## src/rtl/cpu_control_pkg.sv

```systemverilog
// cpu_control_pkg: shared opcode, ALU, condition-code and control-bundle definitions
package cpu_control_pkg;
  typedef enum logic [3:0] {
    OP_NOP, OP_ADD, OP_SUB, OP_AND, OP_OR, OP_XOR, OP_ADDI, OP_SUBI,
    OP_CMP, OP_MOVI, OP_LDR, OP_STR, OP_B, OP_BEQ, OP_BNE, OP_BLT
  } opcode_t;
  localparam logic [2:0] ALU_ADD = 3'b000;
  localparam logic [2:0] ALU_SUB = 3'b001;
  localparam logic [2:0] ALU_AND = 3'b010;
  localparam logic [2:0] ALU_OR = 3'b011;
  localparam logic [2:0] ALU_XOR = 3'b100;
  localparam logic [2:0] ALU_PASSB = 3'b111;
  typedef enum logic [1:0] {COND_ALWAYS, COND_EQ, COND_NE, COND_LT} cond_t;
  typedef struct packed {
    logic pc_sel;
    logic obtain_pc;
    logic write_en;
    logic write_mem;
    logic result_sel;
    logic data2_sel;
    logic [2:0] alu;
    logic branch;
    cond_t cond;
    logic set_flags;
  } ctrl_t;
endpackage

```

## src/rtl/flags_register.sv

```systemverilog
// flags_register: architectural NZVC register with set-enable and branch condition evaluator
module flags_register
  import cpu_control_pkg::*;
(
  input  logic       clock,
  input  logic       reset,
  input  logic       set_en,
  input  logic [3:0] flags_in,
  input  cond_t      cond,
  output logic [3:0] flags_q,
  output logic       cond_pass
);
  logic [3:0] flags_d;
  // next flags: capture the ALU flags only when the instruction in Execute sets them
  always_comb begin
    flags_d = set_en ? flags_in : flags_q;
    cond_pass = cond == COND_ALWAYS ? 1'b1 :
                cond == COND_EQ     ? flags_q[2] :
                cond == COND_NE     ? !flags_q[2] :
                                      flags_q[3] ^ flags_q[1];
  end
  // flags state register
  always_ff @(posedge clock) begin
    if (reset) flags_q <= '0;
    else flags_q <= flags_d;
  end
endmodule

```

## src/rtl/branch_control_unit.sv

```systemverilog
// branch_control_unit: decode-stage control, D->E branch state, flags and branch resolution
module branch_control_unit
  import cpu_control_pkg::*;
#(
  parameter int OPCODEWIDTH = 4,
  parameter int ALUCTRLWIDTH = 3
) (
  input  logic                    clock,
  input  logic                    reset,
  input  logic [OPCODEWIDTH-1:0]  opcodeD,
  input  logic                    flushE,
  input  logic                    N,
  input  logic                    Z,
  input  logic                    V,
  input  logic                    C,
  output logic                    PCSelectorFD,
  output logic                    obtainPCAsR1DD,
  output logic                    writeEnableDD,
  output logic                    writeDataEnableMD,
  output logic                    resultSelectorWBD,
  output logic                    data2SelectorED,
  output logic [ALUCTRLWIDTH-1:0] aluControlED,
  output logic                    takeBranchE,
  output logic [3:0]              flagsQ
);
  ctrl_t ctrl;
  logic branch_e_d, branch_e_q, set_flags_e_d, set_flags_e_q, cond_pass;
  cond_t cond_e_d, cond_e_q;
  // opcode decoder; all-zero NOP is the default so a flushed slot is a bubble
  always_comb begin
    ctrl = '0;
    case (opcode_t'(opcodeD))
      OP_ADD, OP_SUB, OP_AND, OP_OR, OP_XOR: begin
        ctrl.write_en = 1'b1;
        ctrl.set_flags = 1'b1;
        ctrl.alu = opcodeD[2:0] - 3'd1;
      end
      OP_ADDI, OP_SUBI: begin
        ctrl.write_en = 1'b1;
        ctrl.data2_sel = 1'b1;
        ctrl.set_flags = 1'b1;
        ctrl.alu = opcodeD[0] ? ALU_SUB : ALU_ADD;
      end
      OP_CMP: begin
        ctrl.alu = ALU_SUB;
        ctrl.set_flags = 1'b1;
      end
      OP_MOVI: begin
        ctrl.write_en = 1'b1;
        ctrl.data2_sel = 1'b1;
        ctrl.alu = ALU_PASSB;
      end
      OP_LDR: begin
        ctrl.write_en = 1'b1;
        ctrl.data2_sel = 1'b1;
        ctrl.result_sel = 1'b1;
      end
      OP_STR: begin
        ctrl.write_mem = 1'b1;
        ctrl.data2_sel = 1'b1;
      end
      OP_B, OP_BEQ, OP_BNE, OP_BLT: begin
        ctrl.pc_sel = 1'b1;
        ctrl.obtain_pc = 1'b1;
        ctrl.data2_sel = 1'b1;
        ctrl.branch = 1'b1;
        ctrl.cond = cond_t'(opcodeD[1:0]);
      end
      default: ;
    endcase
  end
  // D->E next state: a flush loads a bubble, mirroring the CPU pipeline register
  always_comb begin
    branch_e_d = flushE ? 1'b0 : ctrl.branch;
    cond_e_d = flushE ? COND_ALWAYS : ctrl.cond;
    set_flags_e_d = flushE ? 1'b0 : ctrl.set_flags;
  end
  // D->E state register, loaded every edge
  always_ff @(posedge clock) begin
    if (reset) begin
      branch_e_q <= 1'b0;
      cond_e_q <= COND_ALWAYS;
      set_flags_e_q <= 1'b0;
    end else begin
      branch_e_q <= branch_e_d;
      cond_e_q <= cond_e_d;
      set_flags_e_q <= set_flags_e_d;
    end
  end
  flags_register u_flags (
    .clock(clock),
    .reset(reset),
    .set_en(set_flags_e_q),
    .flags_in({N, Z, V, C}),
    .cond(cond_e_q),
    .flags_q(flagsQ),
    .cond_pass(cond_pass)
  );
  assign PCSelectorFD = ctrl.pc_sel;
  assign obtainPCAsR1DD = ctrl.obtain_pc;
  assign writeEnableDD = ctrl.write_en;
  assign writeDataEnableMD = ctrl.write_mem;
  assign resultSelectorWBD = ctrl.result_sel;
  assign data2SelectorED = ctrl.data2_sel;
  assign aluControlED = ctrl.alu;
  assign takeBranchE = branch_e_q & cond_pass;
endmodule
```

## config.mk

```make
export PLATFORM = ihp-sg13g2
export DESIGN_NAME = branch_control_unit
export DESIGN_NICKNAME = d
export VERILOG_FILES = /design/src/rtl/cpu_control_pkg.sv /design/src/rtl/flags_register.sv /design/src/rtl/branch_control_unit.sv
export SDC_FILE = /design/constraint.sdc
export NUM_CORES = 1
export LEC_CHECK = 0
export CAP_MARGIN = 0
export CORE_AREA = 18 18 81 84
export DETAILED_ROUTE_END_ITERATION = 6
export DIE_AREA = 0 0 99 102
export DONT_BUFFER_PORTS = 1
export GPL_ROUTABILITY_DRIVEN = 0
export PLACE_DENSITY = 0.43
export SYNTH_ARGS = -nofsm -noshare
export SYNTH_HDL_FRONTEND = slang
export SYNTH_SLANG_ARGS = --single-unit
```

## constraint.sdc

```tcl
create_clock -name clock -period 0.8 [get_ports clock]
set_input_delay 0.08 -clock clock [delete_from_list [all_inputs] [get_ports clock]]
set_output_delay 0.08 -clock clock [all_outputs]
set_load 0.1 [all_outputs]
```

## ihp-sg13g2_excerpts/config.mk

```make
# Excerpt of ihp-sg13g2/config.mk
# A value set with ?= is a default, which the design's own settings replace.
export DONT_USE_CELLS += \
sg13g2_lgcp_1 \
sg13g2_sighold \
sg13g2_slgcp_1 \
sg13g2_dfrbp_2
export MIN_ROUTING_LAYER    ?= Metal2
export MAX_ROUTING_LAYER    ?= Metal5
```

## ihp-sg13g2_excerpts/tech.lef

```lef
# Excerpt of ihp-sg13g2/lef/sg13g2_tech.lef
LAYER Metal2
  TYPE ROUTING ;
  DIRECTION VERTICAL ;
  PITCH 0.48 ;
  WIDTH 0.20 ;
END Metal2
LAYER Metal3
  TYPE ROUTING ;
  DIRECTION HORIZONTAL ;
  PITCH 0.42 ;
  WIDTH 0.20 ;
END Metal3
LAYER Metal4
  TYPE ROUTING ;
  DIRECTION VERTICAL ;
  PITCH 0.48 ;
  WIDTH 0.20 ;
END Metal4
LAYER Metal5
  TYPE ROUTING ;
  DIRECTION HORIZONTAL ;
  PITCH 0.42 ;
  WIDTH 0.20 ;
END Metal5
# Excerpt of ihp-sg13g2/lef/sg13g2_stdcell.lef
SITE CoreSite
  CLASS CORE ;
  SIZE 0.48 BY 3.78 ;
END CoreSite
```

## ihp-sg13g2_excerpts/setRC.tcl

```tcl
# Excerpt of ihp-sg13g2/setRC.tcl
# kohm/um and pF/um, for estimates until the routed wires are extracted.
set_layer_rc -layer Metal2 -resistance 2.53519E-03 -capacitance 1.69121E-04
set_layer_rc -layer Metal3 -resistance 1.54329E-03 -capacitance 1.82832E-04
set_layer_rc -layer Metal4 -resistance 6.31424E-04 -capacitance 1.66454E-04
set_layer_rc -layer Metal5 -resistance 6.84051E-04 -capacitance 8.57431E-05
set_wire_rc -signal -resistance 2.07259E-03 -capacitance 1.73072E-04
set_wire_rc -clock -resistance 2.48603E-03 -capacitance 1.44812E-04
```

## ihp-sg13g2_excerpts/cells.lib

```liberty
/* An excerpt, not the whole library; the values are those that the flow read. It holds, for a
   selection of cell families, the type with the most total area after synthesis of the first run.
   It also covers part of the worst setup path after layout of the first run. Delay tables are given
   for some arcs of that path, cut to the rows and columns near its slews and loads. Of an arc's
   conditions, only those that set its delay on the path are kept. The other tables are samples, cut
   to their first index points. Other cells, attributes and tables are omitted. */
/* ihp-sg13g2/lib/sg13g2_stdcell_typ_1p20V_25C.lib */
library (sg13g2_stdcell_typ_1p20V_25C) {
  delay_model : table_lookup;
  capacitive_load_unit (1,pf);
  leakage_power_unit : "1pW";
  time_unit : "1ns";
  voltage_unit : "1V";
  nom_temperature : 25;
  nom_voltage : 1.2;
  operating_conditions (sg13g2_stdcell_typ_1p20V_25C) {
    process : 1;
    temperature : 25;
    voltage : 1.2;
  }
  power_lut_template (POWER_7x7ds1) {
    variable_1 : input_transition_time;
    variable_2 : total_output_net_capacitance;
  }
  lu_table_template (TIMING_DELAY_7x7ds1) {
    variable_1 : input_net_transition;
    variable_2 : total_output_net_capacitance;
  }
  power_lut_template (passive_POWER_7x1ds1) {
    variable_1 : input_transition_time;
  }
  cell (sg13g2_a21oi_1) {
    area : 9.072;
    cell_leakage_power : 114.477;
    pin (Y) {
      direction : "output";
      function : "!((A1*A2)+B1)";
    }
    pin (A1) {
      direction : "input";
      capacitance : 0.00301392;
    }
    pin (A2) {
      direction : "input";
      capacitance : 0.00304949;
    }
    pin (B1) {
      direction : "input";
      capacitance : 0.00287829;
    }
  }
  cell (sg13g2_a22oi_1) {
    area : 10.8486;
    pin (Y) {
      direction : "output";
      function : "!((A1*A2)+(B1*B2))";
      timing () {
        related_pin : "A2";
        timing_sense : negative_unate;
        timing_type : combinational;
        when : "(A1 * B1)";
        cell_rise (TIMING_DELAY_7x7ds1) {
          index_1 ("0.0186, 0.0966");
          index_2 ("0.001, 0.0234, 0.039");
          values ( \
            "0.0613914, 0.19217, 0.281642", \
            "0.0914372, 0.225951, 0.315976" \
          );
        }
      }
    }
    pin (A1) {
      direction : "input";
      capacitance : 0.00310361;
    }
    pin (A2) {
      direction : "input";
      capacitance : 0.00309569;
    }
    pin (B1) {
      direction : "input";
      capacitance : 0.00303787;
    }
    pin (B2) {
      direction : "input";
      capacitance : 0.00301539;
    }
  }
  cell (sg13g2_and2_1) {
    area : 9.072;
    cell_leakage_power : 137.61;
    pin (X) {
      direction : "output";
      function : "(A*B)";
    }
    pin (A) {
      direction : "input";
      capacitance : 0.00254256;
    }
    pin (B) {
      direction : "input";
      capacitance : 0.00253612;
    }
  }
  cell (sg13g2_buf_8) {
    area : 23.5872;
    cell_leakage_power : 692.69;
    pin (X) {
      direction : "output";
      function : "A";
      timing () {
        related_pin : "A";
        timing_sense : positive_unate;
        timing_type : combinational;
        cell_fall (TIMING_DELAY_7x7ds1) {
          index_1 ("0.0186, 0.0966");
          index_2 ("0.001, 0.1872");
          values ( \
            "0.0630408, 0.128584", \
            "0.100198, 0.166951" \
          );
        }
      }
    }
    pin (A) {
      direction : "input";
      capacitance : 0.00856578;
    }
  }
  cell (sg13g2_dfrbpq_1) {
    area : 48.9888;
    cell_leakage_power : 510.516;
    pin (Q) {
      direction : "output";
      function : "IQ";
    }
    pin (CLK) {
      direction : "input";
      capacitance : 0.00276968;
      internal_power () {
        rise_power (passive_POWER_7x1ds1) {
          index_1 ("0.0186, 0.0966");
          values ( \
            "0.0110468, 0.0106605" \
          );
        }
      }
    }
    pin (D) {
      direction : "input";
      capacitance : 0.00141962;
    }
    pin (RESET_B) {
      direction : "input";
      capacitance : 0.00508666;
    }
    ff (IQ,IQN) {
      clear : "RESET_B'";
      clocked_on : "CLK";
      next_state : "D";
    }
  }
  cell (sg13g2_dfrbpq_2) {
    area : 50.8032;
    pin (Q) {
      direction : "output";
      function : "IQ";
      timing () {
        related_pin : "CLK";
        timing_sense : non_unate;
        timing_type : rising_edge;
        cell_rise (TIMING_DELAY_7x7ds1) {
          index_1 ("0.0186, 0.0966, 0.174");
          index_2 ("0.001, 0.0468");
          values ( \
            "0.167479, 0.239245", \
            "0.205028, 0.276785", \
            "0.230715, 0.302456" \
          );
        }
      }
    }
    pin (CLK) {
      direction : "input";
      capacitance : 0.00277906;
    }
    pin (D) {
      direction : "input";
      capacitance : 0.00142328;
    }
    pin (RESET_B) {
      direction : "input";
      capacitance : 0.00513072;
    }
    ff (IQ,IQN) {
      clear : "RESET_B'";
      clocked_on : "CLK";
      next_state : "D";
    }
  }
  cell (sg13g2_nand2b_1) {
    area : 9.072;
    cell_leakage_power : 128.618;
    pin (Y) {
      direction : "output";
      function : "!(!A_N*B)";
      internal_power () {
        related_pin : "B";
        rise_power (POWER_7x7ds1) {
          index_1 ("0.0186, 0.0966, 0.174");
          index_2 ("0.001, 0.0234, 0.039");
          values ( \
            "0.00203708, 0.00218975, 0.00216363", \
            "0.00189283, 0.00205823, 0.00208232", \
            "0.00202284, 0.00199807, 0.00203456" \
          );
        }
      }
    }
    pin (A_N) {
      direction : "input";
      capacitance : 0.00224218;
    }
    pin (B) {
      direction : "input";
      capacitance : 0.00302537;
    }
  }
  cell (sg13g2_nor2b_2) {
    area : 12.7008;
    pin (Y) {
      direction : "output";
      function : "!(A+!B_N)";
      timing () {
        related_pin : "A";
        timing_sense : negative_unate;
        timing_type : combinational;
        cell_fall (TIMING_DELAY_7x7ds1) {
          index_1 ("0.0966, 0.174");
          index_2 ("0.001, 0.0468, 0.078");
          values ( \
            "0.0392955, 0.122412, 0.161426", \
            "0.0494213, 0.157155, 0.202748" \
          );
        }
      }
    }
    pin (A) {
      direction : "input";
      capacitance : 0.00567165;
    }
    pin (B_N) {
      direction : "input";
      capacitance : 0.00268047;
    }
  }
}
```

---- Cells and area after synthesis of the first run, for the excerpt's cell types ----
instances and area
  cell type         count  area of all instances (µm²)
  dfrbpq_1          8      391.9
  nand2b_1          9      81.6
  a21oi_1           8      72.6
  buf_8             2      47.2
  and2_1            5      45.4
  a22oi_1           2      21.7
  other types (15)  29     270.3
  all cells         63     930.7

---- Slew, load and delay along the final worst setup path of the first run ----
Extracted parasitics: loads include the wires, and delays are computed at the effective capacitance, not at the whole load.
start of the path
  path type ............................... register to output
  launch clock arrival .................... 0.1483 ns
arc by arc
  cell type  timing arc  edges       wire delay to the input (ns)  input transition (ns)  fanout  output load (pF)  cell delay (ns)
  dfrbpq_2   CLK->Q      rise->rise  0.0000                        0.0475                 4       0.0174            0.2070
  mux2_1     S->X        rise->fall  0.0002                        0.0480                 1       0.0039            0.1597
  a22oi_1    A2->Y       fall->rise  0.0000                        0.0374                 1       0.0075            0.1068
  nor2b_2    A->Y        rise->fall  0.0001                        0.1016                 1       0.0093            0.0553
  buf_8      A->X        fall->fall  0.0001                        0.0361                 1       0.1025            0.1063
end of the path
  data arrival time ....................... 0.7852 ns
  required time ........................... 0.7200 ns
  slack ................................... -0.0652 ns

==> flow_summary_export.csv, run 1 <==
group,metric,value,unit
logic_synthesis,synthesis.yosys.warnings,1,
logic_synthesis,yosys-top-cells-area,"sg13g2_dfrbpq_1 42%, sg13g2_nand2b_1 8.8%, sg13g2_a21oi_1 7.8%",
timing,part_of_the_cycle_the_worst_path_needs,108,%
pwr,power_frac_comb,23.6,%
timing,worstMarginPinSlew,0.213,ns
place,detailed_placer_s_ending_hpwl,1.39,mm
timing,clock_skew,0.000972,ns
floorplan,floorplan.initialDensity,23.2,%
clock_network,cts_htree_levels,1,
hold_path,holdCritPathClass,"in -> reg",
logic_synthesis,synth_sequential_area_ratio,42.1,%
drt,route.detailed.vias_per_inst,4.83,
clock_network,numCtsBuffers,3,
floorplan,well_tap_count,0,
pwr,switching_power,0.244,mW
setup_path,crit_arrival,0.79,ns
status,violations,"negative setup slack",
pwr,total_power,0.962,mW
floorplan,chipHeight,102,um
timing,postLayoutSetupSlackWorst,-0.0652,ns
logic_synthesis,yosysTopAreaCellShare,42.1,%
timing,max_clock_freq,1160,MHz
global_route,largest_net_degree_at_the_start_of_global_routing,10,
setup_path,cpMaxStageDelayCell,"sg13g2_dfrbpq_2",
cells_and_area,fillerInstances,281,
clock_network,ctsLongestPathBuffers,2,
setup_path,worstSetupEndpointType,"primary output",
setup_path,worst_ep_required_time,0.72,ns
drt,detail_route.drc_violations,0,
global_route,grt_use_total,2.65,%
timing,period_needed,0.865,ns
floorplan,rows,17,
timing,finalHoldViolCount,0,
floorplan,pin_count,25,
pwr,power.internal,0.718,mW
cells_and_area,footprint_of_the_multi_input_gates,464,sq um
logic_synthesis,synth_seq_cells,8,
global_route,grt-ovfl-total,0,
setup_path,slowest_delay,0.21,ns
setup_path,worstPathCellList,"mux2_1 > a22oi_1 > nor2b_2 > buf_8",
place,place.port_buffers,0,
timing,setup_viol_count_final,1,
drt,routed_wirelength,1.76,mm
cells_and_area,finalNetCount,99,
floorplan,chipWidth,99,um
pwr,cellLeakagePower,179,nW
drt,drt_pre_antenna_iters,4,
pwr,share_seq_of_total_power,58.5,%
drt,vias,420,
global_route,grt_pass1_wl,2.79,mm
drt,drt_iter0_markers,8,
clock_network,cts_root_buf,"sg13g2_buf_2",
status,outcome,"complete, but fails checks",
place,placedCellCount,77,
drt,ant_nets,0,
cells_and_area,insertedDiodeCount,0,
global_route,via_count_of_the_first_global_routing_pass,439,
logic_synthesis,syn-cell-area,931,sq um
global_route,antenna_violations_before_repair,0,
cells_and_area,stdcell_count,87,
logic_synthesis,synth_ff_type,"sg13g2_dfrbpq_1",
pwr,power.share.clock,17.9,%
timing,rsz0062_at_grt,"yes",
timing,max_slew_margin,91.5,%
logic_synthesis,synthCells,63,
logic_synthesis,yosys.cell_types.count,21,
clock_network,clkLatencyLatePin,0.15,ns
clock_network,cts_tree,"built",
setup_path,startpoint_type,"flip-flop",
logic_synthesis,post-synth-top-area-cell,"sg13g2_dfrbpq_1",
timing,drv_fanout,0,
cells_and_area,seq_area,397,sq um
logic_synthesis,post_synth.cell_area_avg,14.8,sq um
clock_network,cts.reportedPaths.clkPinSlew,0.05,ns
pwr,peak_ir_drop_on_the_vdd_network,2.94,mV
timing,worst_hold_slack,0.0161,ns
timing,finalMaxSlewViolations,0,
clock_network,numClockSinks,8,
floorplan,placeableCoreArea,4010,sq um
cells_and_area,utilization,30.6,%
cells_and_area,layout-area-overhead-vs-synth,31.8,%
floorplan,floorplan.die_area,10100,sq um
drt,routedWlPerCell,20.3,um
pwr,power_density,785,nW/um^2
setup_path,maximum_fanout_count_along_the_critical_path,4,
setup_path,path_class,"reg -> out",
cells_and_area,post_route_cells_drive_above_1_share,29.9,%
pwr,fraction_of_power_spent_switching_nets,25.4,%
job,max_capacitance_violation_total,0,
[area by class of cell]
type,count,area share [%]
Clock buffer,4,2.81
Inverter,1,0.444
Multi-Input combinational cell,47,37.9
Tie cell,8,4.73
Timing Repair Buffer,19,21.7
Sequential cell,8,32.4
[registers in the layout, indices dropped and copies added (netlist names)]
register and cells:
u_flags.flags_q 4, cond_e_q 2, branch_e_q 1, set_flags_e_q 1
[logic make-up after synthesis]
family	synth area share, %
XOR/XNOR	3.12
other	0.780
multiplexers	4.09
AO/OA/AOI/OAI	11.1
flip-flops	42.1
buffers and inverters	8.77
AND/OR/NAND/NOR	30.0
[per-layer routing]
metal | part of all wire (%) | routed length, um | up-vias | GRT usage [%]
Metal1 | - | - | 245 | -
Metal2 | 55 | 974 | 171 | 6.68
Metal3 | 44 | 783 | 4 | 4.16
Metal4 | 0.28 | 5 | 0 | 0
Metal5 | 0 | 0 | - | 0
[synthesized netlist by cell type (2+ instances only)]
library cell / instances
sg13g2_a22oi_1: 2
sg13g2_nand2b_1: 9
sg13g2_or2_1: 2
sg13g2_buf_1: 4
sg13g2_dfrbpq_1: 8
sg13g2_a21oi_1: 8
sg13g2_nor2b_1: 2
sg13g2_nand2_1: 7
sg13g2_nor2_1: 4
sg13g2_buf_8: 2
sg13g2_and2_1: 5
[placed cells by master, fill, tap and decap left out, types with 4 or more instances in the layout]
cell	Yosys	layout
sg13g2_tiehi	1	8
sg13g2_dfrbpq_1	8	5
sg13g2_buf_4	0	8
sg13g2_buf_1	4	5
sg13g2_buf_2	0	5
sg13g2_nand2_1	7	7
sg13g2_a21oi_1	8	7
sg13g2_and2_1	5	4
sg13g2_nand2b_1	9	9
[critical path, delay by kind of cell (launching register included)]
kind            cells  cell delay [ns]
buf+inv             1             0.11
simple gates        1             0.06
compound gates      1             0.11
flops               1             0.21
mux                 1             0.16
[power groups by stage]
stage	Combinational (mW)	Clock, mW	Sequential, mW
floorplan	0.165	0	0.594
global placement	0.217	0	0.571
detailed placement	0.218	0	0.571
CTS	0.225	0.179	0.563
global route	0.240	0.200	0.563
finish	0.227	0.172	0.563
[through the flow]
| step | setup WS, ns | TNS (ns) | instance area, sq um |
|---|---|---|---|
| 4_1_cts | -0.0662 | -0.0662 | 1200 |
| 3_5_place_dp | 0.0877 | 0 | 1130 |
| 6_report | -0.0652 | -0.0652 | 1230 |
| 3_3_place_gp | 0.116 | 0 | 1130 |
| 5_1_grt | -0.141 | -0.141 | 1230 |
| 2_1_floorplan | -0.185 | -0.534 | 1010 |
[worst paths after layout]
kind	startpoint	end	slack, ns	depth (start not counted)
setup / recovery	u_flags.flags_q[2]	takeBranchE	-0.07	4
hold / removal	opcodeD[0]	cond_e_q[0]	0.02	1
setup reg to reg	u_flags.flags_q[2]	u_flags.flags_q[2]	0.18	4
hold reg to reg	u_flags.flags_q[0]	u_flags.flags_q[0]	0.31	2
[timing repair]
| item | 4_1_cts | 5_1_grt |
|---|---|---|
| hold endpoints to repair | 4 | 1 |
| resized for setup | 0 | 0 |
| setup endpoints to repair | 1 | 1 |
| hold buffers | 1 | 1 |
| setup buffers | 3 | 1 |
| pin swaps | 1 | 2 |
Note: power is estimated with default switching activity, not from simulation.
==> run 2: changes to the inputs <==
--- a/config.mk
+++ b/config.mk
@@ -5,13 +5,13 @@
 export SDC_FILE = /design/constraint.sdc
 export NUM_CORES = 1
 export LEC_CHECK = 0
-export CAP_MARGIN = 0
+export ABC_AREA = 1
 export CORE_AREA = 18 18 81 84
 export DETAILED_ROUTE_END_ITERATION = 6
 export DIE_AREA = 0 0 99 102
 export DONT_BUFFER_PORTS = 1
 export GPL_ROUTABILITY_DRIVEN = 0
-export PLACE_DENSITY = 0.43
+export PLACE_DENSITY = 0.44
 export SYNTH_ARGS = -nofsm -noshare
 export SYNTH_HDL_FRONTEND = slang
 export SYNTH_SLANG_ARGS = --single-unit
==> flow_summary_export.csv, run 2 <==
group,metric,value,unit
status,outcome,"complete, but fails checks",
status,violations,"negative setup slack",
cells_and_area,largestRegisters,"u_flags.flags_q (4), cond_e_q (2)",
floorplan,chipWidth,99,um
clock_network,clkLatencyLatePin,0.15,ns
setup_path,crit_startpoint,"u_flags.flags_q[1]",
drt,drt_pre_antenna_iters,3,
setup_path,slowest_delay,0.20,ns
timing,worst_hold_slack,0.0292,ns
floorplan,floorplan.initialDensity,24.0,%
timing,max_clock_freq,1230,MHz
hold_path,min_delay_worst_endpoint,"u_flags.flags_q[0]",
timing,postLayoutSetupSlackWorst,-0.0127,ns
pwr,power_density,787,nW/um^2
setup_path,reg2reg_depth,3,
global_route,via_count_of_the_first_global_routing_pass,489,
clock_network,cts_hold_buffers,0,
clock_network,ctsLongestPathBuffers,2,
drt,wl_metal3,824,um
timing,max_slew_margin,91.4,%
timing,part_of_the_cycle_the_worst_path_needs,102,%
cells_and_area,top_reg_by_flops,"u_flags.flags_q",
logic_synthesis,yosys-mux-area-fraction,0,%
drt,routed_wirelength,1.83,mm
logic_synthesis,synth_seq_cells,8,
timing,period_needed,0.813,ns
timing,totalNegativeSetupSlack,-0.0127,ns
logic_synthesis,yosysTopAreaCellShare,40.8,%
place,place.port_buffers,0,
logic_synthesis,synth_comb_area_leader,"simple AND/OR/NAND/NOR gates",
timing,finalMaxSlewViolations,0,
clock_network,cts_root_buf,"sg13g2_buf_2",
timing,drv_fanout,0,
place,postPlaceCellArea,1200,sq um
setup_path,crit_arrival,0.73,ns
floorplan,chipHeight,102,um
floorplan,rows,17,
logic_synthesis,synth_ff_type,"sg13g2_dfrbpq_1",
drt,vias,443,
logic_synthesis,synth_compound_gate_area_share,13.4,%
clock_network,cts_tree,"built",
cells_and_area,layout-area-overhead-vs-synth,30.2,%
cells_and_area,insertedDiodeCount,0,
logic_synthesis,xor_xnor_share_of_the_synthesized_area,0,%
setup_path,maximum_fanout_count_along_the_critical_path,3,
pwr,total_power,0.985,mW
drt,drt_iter0_markers,23,
timing,worstMarginPinSlew,0.215,ns
logic_synthesis,yosys-top-cells-area,"sg13g2_dfrbpq_1 41%, sg13g2_nand2_1 7.5%, sg13g2_nor2_2 6.8%",
setup_path,worst_reg2reg_setup_slack,0.23,ns
place,placedCellCount,91,
logic_synthesis,yosys.cell_types.count,20,
cells_and_area,largest_register_ff_count,4,
logic_synthesis,synth_most_common_cell,"sg13g2_inv_1",
drt,drt-metal2-wl,991,um
setup_path,worstReg2RegEnd,"u_flags.flags_q[1]",
hold_path,worst_hold_startpoint,"C",
setup_path,worstSetupEndpointType,"primary output",
pwr,cellLeakagePower,177,nW
hold_path,holdCritPathClass,"in -> reg",
drt,metal4WireLength,11,um
setup_path,worstPathCellList,"inv_2 > nand2_2 > nand3_1 > a21oi_2 > buf_8",
floorplan,well_tap_count,0,
floorplan,pin_count,25,
global_route,grt_use_total,2.80,%
floorplan,placeableCoreArea,4010,sq um
job,max_capacitance_violation_total,0,
drt,routedWlPerCell,18.8,um
global_route,grt_pass1_wl,2.97,mm
setup_path,startpoint_type,"flip-flop",
clock_network,cts_htree_levels,1,
drt,ant_nets,0,
drt,detail_route.drc_violations,0,
logic_synthesis,post_synth.cell_area_avg,12.8,sq um
setup_path,path_class,"reg -> out",
timing,setup_viol_count_final,1,
global_route,antenna_violations_before_repair,0,
cells_and_area,layout.cells.most_common,"sg13g2_nand2_1",
logic_synthesis,synth_top_cells_by_count,"11 x sg13g2_inv_1, 10 x sg13g2_nand2_1, 8 x sg13g2_dfrbpq_1",
logic_synthesis,post-synth-top-area-cell,"sg13g2_dfrbpq_1",
logic_synthesis,synthCells,75,
cells_and_area,finalNetCount,109,
hold_path,timing.hold.worst_path_depth,2,
logic_synthesis,synthesis.yosys.warnings,1,
drt,route.detailed.vias_per_inst,4.57,
cells_and_area,final_design_area_no_fill,1250,sq um
setup_path,rr_startpoint,"set_flags_e_q",
global_route,largest_net_degree_at_the_start_of_global_routing,8,
logic_synthesis,synth_simple_gate_area_share,32.5,%
setup_path,cpMaxStageDelayCell,"sg13g2_dfrbpq_2",
setup_path,timing.critical_path.buf_inv,2,
cells_and_area,stdcell_count,97,
floorplan,floorplan.die_area,10100,sq um
place,detailed_placer_s_ending_hpwl,1.58,mm
logic_synthesis,synth_sequential_area_ratio,40.8,%
clock_network,numClockSinks,8,
timing,rsz0062_at_grt,"yes",
clock_network,numCtsBuffers,3,
timing,finalHoldViolCount,0,
timing,clock_skew,0.000891,ns
cells_and_area,post_route_cells_drive_above_1_share,43.3,%
pwr,peak_ir_drop_on_the_vdd_network,1.88,mV
cells_and_area,most-common-layout-cells,"9 x sg13g2_nand2_1, 8 x sg13g2_inv_1, 8 x sg13g2_tiehi, 8 x sg13g2_buf_4, 7 x sg13g2_o21ai_1",
logic_synthesis,syn-cell-area,962,sq um
clock_network,cts.reportedPaths.clkPinSlew,0.05,ns
setup_path,worst_path_dominant_cell_family,"flip-flops",
global_route,grt-ovfl-total,0,
setup_path,worst_ep_required_time,0.72,ns
[run 2: cells by family (layout without fill, tap and decap cells)]
logic type / count (synthesis) / count (layout)
buffers and inverters: 19 / 34
and+or+nand+nor: 33 / 33
DFF: 8 / 8
AOI/OAI and AO/OA: 14 / 14
other: 1 / 8
[run 2: metal layers]
metal   global-route usage (%)  part of all wire (%)  vias to the layer above
Metal2                    6.86                    54                      168
Metal1                       -                     -                      269
Metal4                       0                  0.60                        0
Metal3                    4.53                    45                        6
Metal5                       0                     0                        -
[run 2: how the worst max path moves through the flow]
stage | endpoint | slack, ns | depth (start not counted)
6_report | takeBranchE | -0.01 | 5
5_1_grt | takeBranchE | -0.1 | 5
4_1_cts | takeBranchE | -0.02 | 5
3_5_place_dp | takeBranchE | 0.14 | 5
3_3_place_gp | takeBranchE | 0.15 | 5
2_1_floorplan | takeBranchE | -0.26 | 2
[run 2: per-stage QoR]
step	setup slack, ns	utilization, %
after floorplan	-0.258	-
final	-0.0127	31.2
after detailed placement	0.140	29.8
after global routing	-0.0999	31.2
after global placement	0.150	29.8
after CTS	-0.0168	30.9
[run 2: power breakdown]
group	internal, mW	switching, mW
clock network	0.0880	0.0850
registers	0.560	0.00719
logic	0.0617	0.183
[run 2: final cells by class]
type | count | area, sq um
fillers | 279 | 2760
multi-input cells | 47 | 461
flip-flops and latches | 8 | 396
repair buffers | 15 | 205
inverters | 15 | 98.0
tie cells | 8 | 58.1
clock buffers | 4 | 34.5
[run 2: repair_timing]
action,CTS,global route
pin swaps,3,3
endpoints found under the setup margin,1,1
gates resized for setup,1,2
setup buffers,1,1
==> run 3: changes to the inputs <==
--- a/config.mk
+++ b/config.mk
@@ -11,6 +11,7 @@
 export DIE_AREA = 0 0 99 102
 export DONT_BUFFER_PORTS = 1
 export GPL_ROUTABILITY_DRIVEN = 0
+export HOLD_SLACK_MARGIN = 0.15
 export PLACE_DENSITY = 0.44
 export SYNTH_ARGS = -nofsm -noshare
 export SYNTH_HDL_FRONTEND = slang
==> flow_summary_export.csv, run 3 (same netlist as run 2, synthesis figures left out) <==
group,metric,value,unit
status,violations,"negative setup slack",
floorplan,rows,17,
cells_and_area,most-common-layout-cells,"11 x sg13g2_dlygate4sd3_1, 9 x sg13g2_nand2_1, 8 x sg13g2_inv_1, 8 x sg13g2_tiehi, 8 x sg13g2_buf_4",
clock_network,clkLatencyLatePin,0.15,ns
clock_network,cts_htree_levels,1,
timing,clock_skew,0.00290,ns
setup_path,rr_startpoint,"set_flags_e_q",
drt,routedWlPerCell,18.0,um
setup_path,worst_ep_required_time,0.72,ns
floorplan,floorplan.die_area,10100,sq um
timing,worstMarginPinSlew,0.215,ns
timing,worst_hold_slack,0.296,ns
global_route,via_count_of_the_first_global_routing_pass,530,
status,outcome,"complete, but fails checks",
timing,max_clock_freq,1230,MHz
pwr,peak_ir_drop_on_the_vdd_network,2.22,mV
floorplan,chipHeight,102,um
clock_network,cts_root_buf,"sg13g2_buf_2",
hold_path,min_delay_worst_endpoint,"aluControlED[2]",
cells_and_area,utilization,35.7,%
global_route,largest_net_degree_at_the_start_of_global_routing,8,
timing,rsz0062_at_grt,"yes",
drt,drt_pre_antenna_iters,3,
floorplan,well_tap_count,0,
floorplan,chipWidth,99,um
drt,drt-metal2-wl,1.09,mm
cells_and_area,post_route_cells_drive_above_1_share,38.9,%
drt,ant_nets,0,
drt,wl_metal3,837,um
floorplan,pin_count,25,
drt,metal4WireLength,11,um
place,postPlaceCellArea,1200,sq um
setup_path,path_class,"reg -> out",
global_route,grt_use_total,2.98,%
pwr,cellLeakagePower,169,nW
cells_and_area,layout.cells.most_common,"sg13g2_dlygate4sd3_1",
cells_and_area,insertedDiodeCount,0,
floorplan,placeableCoreArea,4010,sq um
clock_network,cts.reportedPaths.clkPinSlew,0.05,ns
cells_and_area,largestRegisters,"u_flags.flags_q (4), cond_e_q (2)",
global_route,grt_pass1_wl,3.20,mm
hold_path,worst_hold_startpoint,"opcodeD[1]",
cells_and_area,largest_register_ff_count,4,
clock_network,numCtsBuffers,3,
hold_path,timing.hold.worst_path_depth,2,
drt,route.detailed.vias_per_inst,4.50,
timing,finalHoldViolCount,0,
timing,part_of_the_cycle_the_worst_path_needs,102,%
clock_network,numClockSinks,8,
timing,finalMaxSlewViolations,0,
setup_path,reg2reg_depth,3,
timing,drv_fanout,0,
place,place.port_buffers,0,
timing,setup_viol_count_final,1,
setup_path,worstReg2RegEnd,"u_flags.flags_q[1]",
setup_path,worstSetupEndpointType,"primary output",
cells_and_area,finalNetCount,120,
pwr,power_density,712,nW/um^2
place,detailed_placer_s_ending_hpwl,1.58,mm
global_route,grt-ovfl-total,0,
floorplan,floorplan.initialDensity,24.0,%
cells_and_area,final_design_area_no_fill,1430,sq um
global_route,antenna_violations_before_repair,0,
job,max_capacitance_violation_total,0,
clock_network,ctsLongestPathBuffers,2,
setup_path,startpoint_type,"flip-flop",
setup_path,worst_reg2reg_setup_slack,0.22,ns
drt,vias,486,
cells_and_area,layout-area-overhead-vs-synth,48.9,%
setup_path,maximum_fanout_count_along_the_critical_path,3,
timing,postLayoutSetupSlackWorst,-0.0148,ns
drt,drt_iter0_markers,21,
hold_path,holdCritPathClass,"in -> out",
timing,period_needed,0.815,ns
timing,max_slew_margin,91.4,%
clock_network,cts_tree,"built",
drt,detail_route.drc_violations,0,
drt,routed_wirelength,1.94,mm
cells_and_area,top_reg_by_flops,"u_flags.flags_q",
cells_and_area,fillerInstances,274,
setup_path,crit_arrival,0.73,ns
## run 3: changes by cell type in the layout (fill, tap and decap cells not counted)
cell and change:
sg13g2_dlygate4sd3_1 +11
## run 3: what timing repair did
item / in CTS / in global routing
hold endpoints to repair: 8 / 0
hold buffers: 11 / 0
endpoints found under the setup margin: 1 / 1
setup buffers: 1 / 1
pin swaps: 3 / 3
gates resized for setup: 1 / 2
## run 3: layout make-up
cell class	count	area (sq um)	share of cell area [%]
clock buffers	4	34.5	2.41
inverters	15	98.0	6.84
multi-input cells	47	461	32.2
flip-flops and latches	8	396	27.6
tie cells	8	58.1	4.06
repair buffers	26	385	26.9
## run 3: worst max path at each step
stage,start,endpoint,slack (ns),depth (start not counted)
2_1_floorplan,u_flags.flags_q[2],takeBranchE,-0.26,2
3_3_place_gp,u_flags.flags_q[3],takeBranchE,0.15,5
3_5_place_dp,u_flags.flags_q[1],takeBranchE,0.14,5
4_1_cts,cond_e_q[1],takeBranchE,-0.02,5
5_1_grt,u_flags.flags_q[1],takeBranchE,-0.10,5
6_report,u_flags.flags_q[1],takeBranchE,-0.01,5
## run 3: report_power, final
group	total, mW	internal [mW]	switching (mW)
sequential	0.566	0.559	0.00713
combinational	0.278	0.0897	0.188
clock	0.175	0.0881	0.0867
total	1.02	0.737	0.282
## run 3: critical path: stages, from the launching register on
cell,delay (ns)
sg13g2_dfrbpq_2,0.20
sg13g2_inv_2,0.04
sg13g2_nand2_2,0.03
sg13g2_nand3_1,0.09
sg13g2_a21oi_2,0.10
sg13g2_buf_8,0.12
## run 3: per-stage QoR
| step | TNS [ns] | worst slack [ns] | power, mW | std cells |
|---|---|---|---|---|
| floorplan | -0.402 | -0.258 | 0.768 | 82 |
| global placement | 0 | 0.150 | 0.817 | 91 |
| detailed placement | 0 | 0.140 | 0.818 | 91 |
| CTS | -0.0168 | -0.0168 | 1.02 | 107 |
| global route | -0.100 | -0.100 | 1.06 | 108 |
| finish | -0.0148 | -0.0148 | 1.02 | 108 |
## run 3: routing by layer
metal	global-route usage [%]	up-vias	share of wire [%]
Metal4	0	2	0.57
Metal5	0	-	0.21
Metal3	4.76	8	43
Metal1	-	291	-
Metal2	7.43	185	56
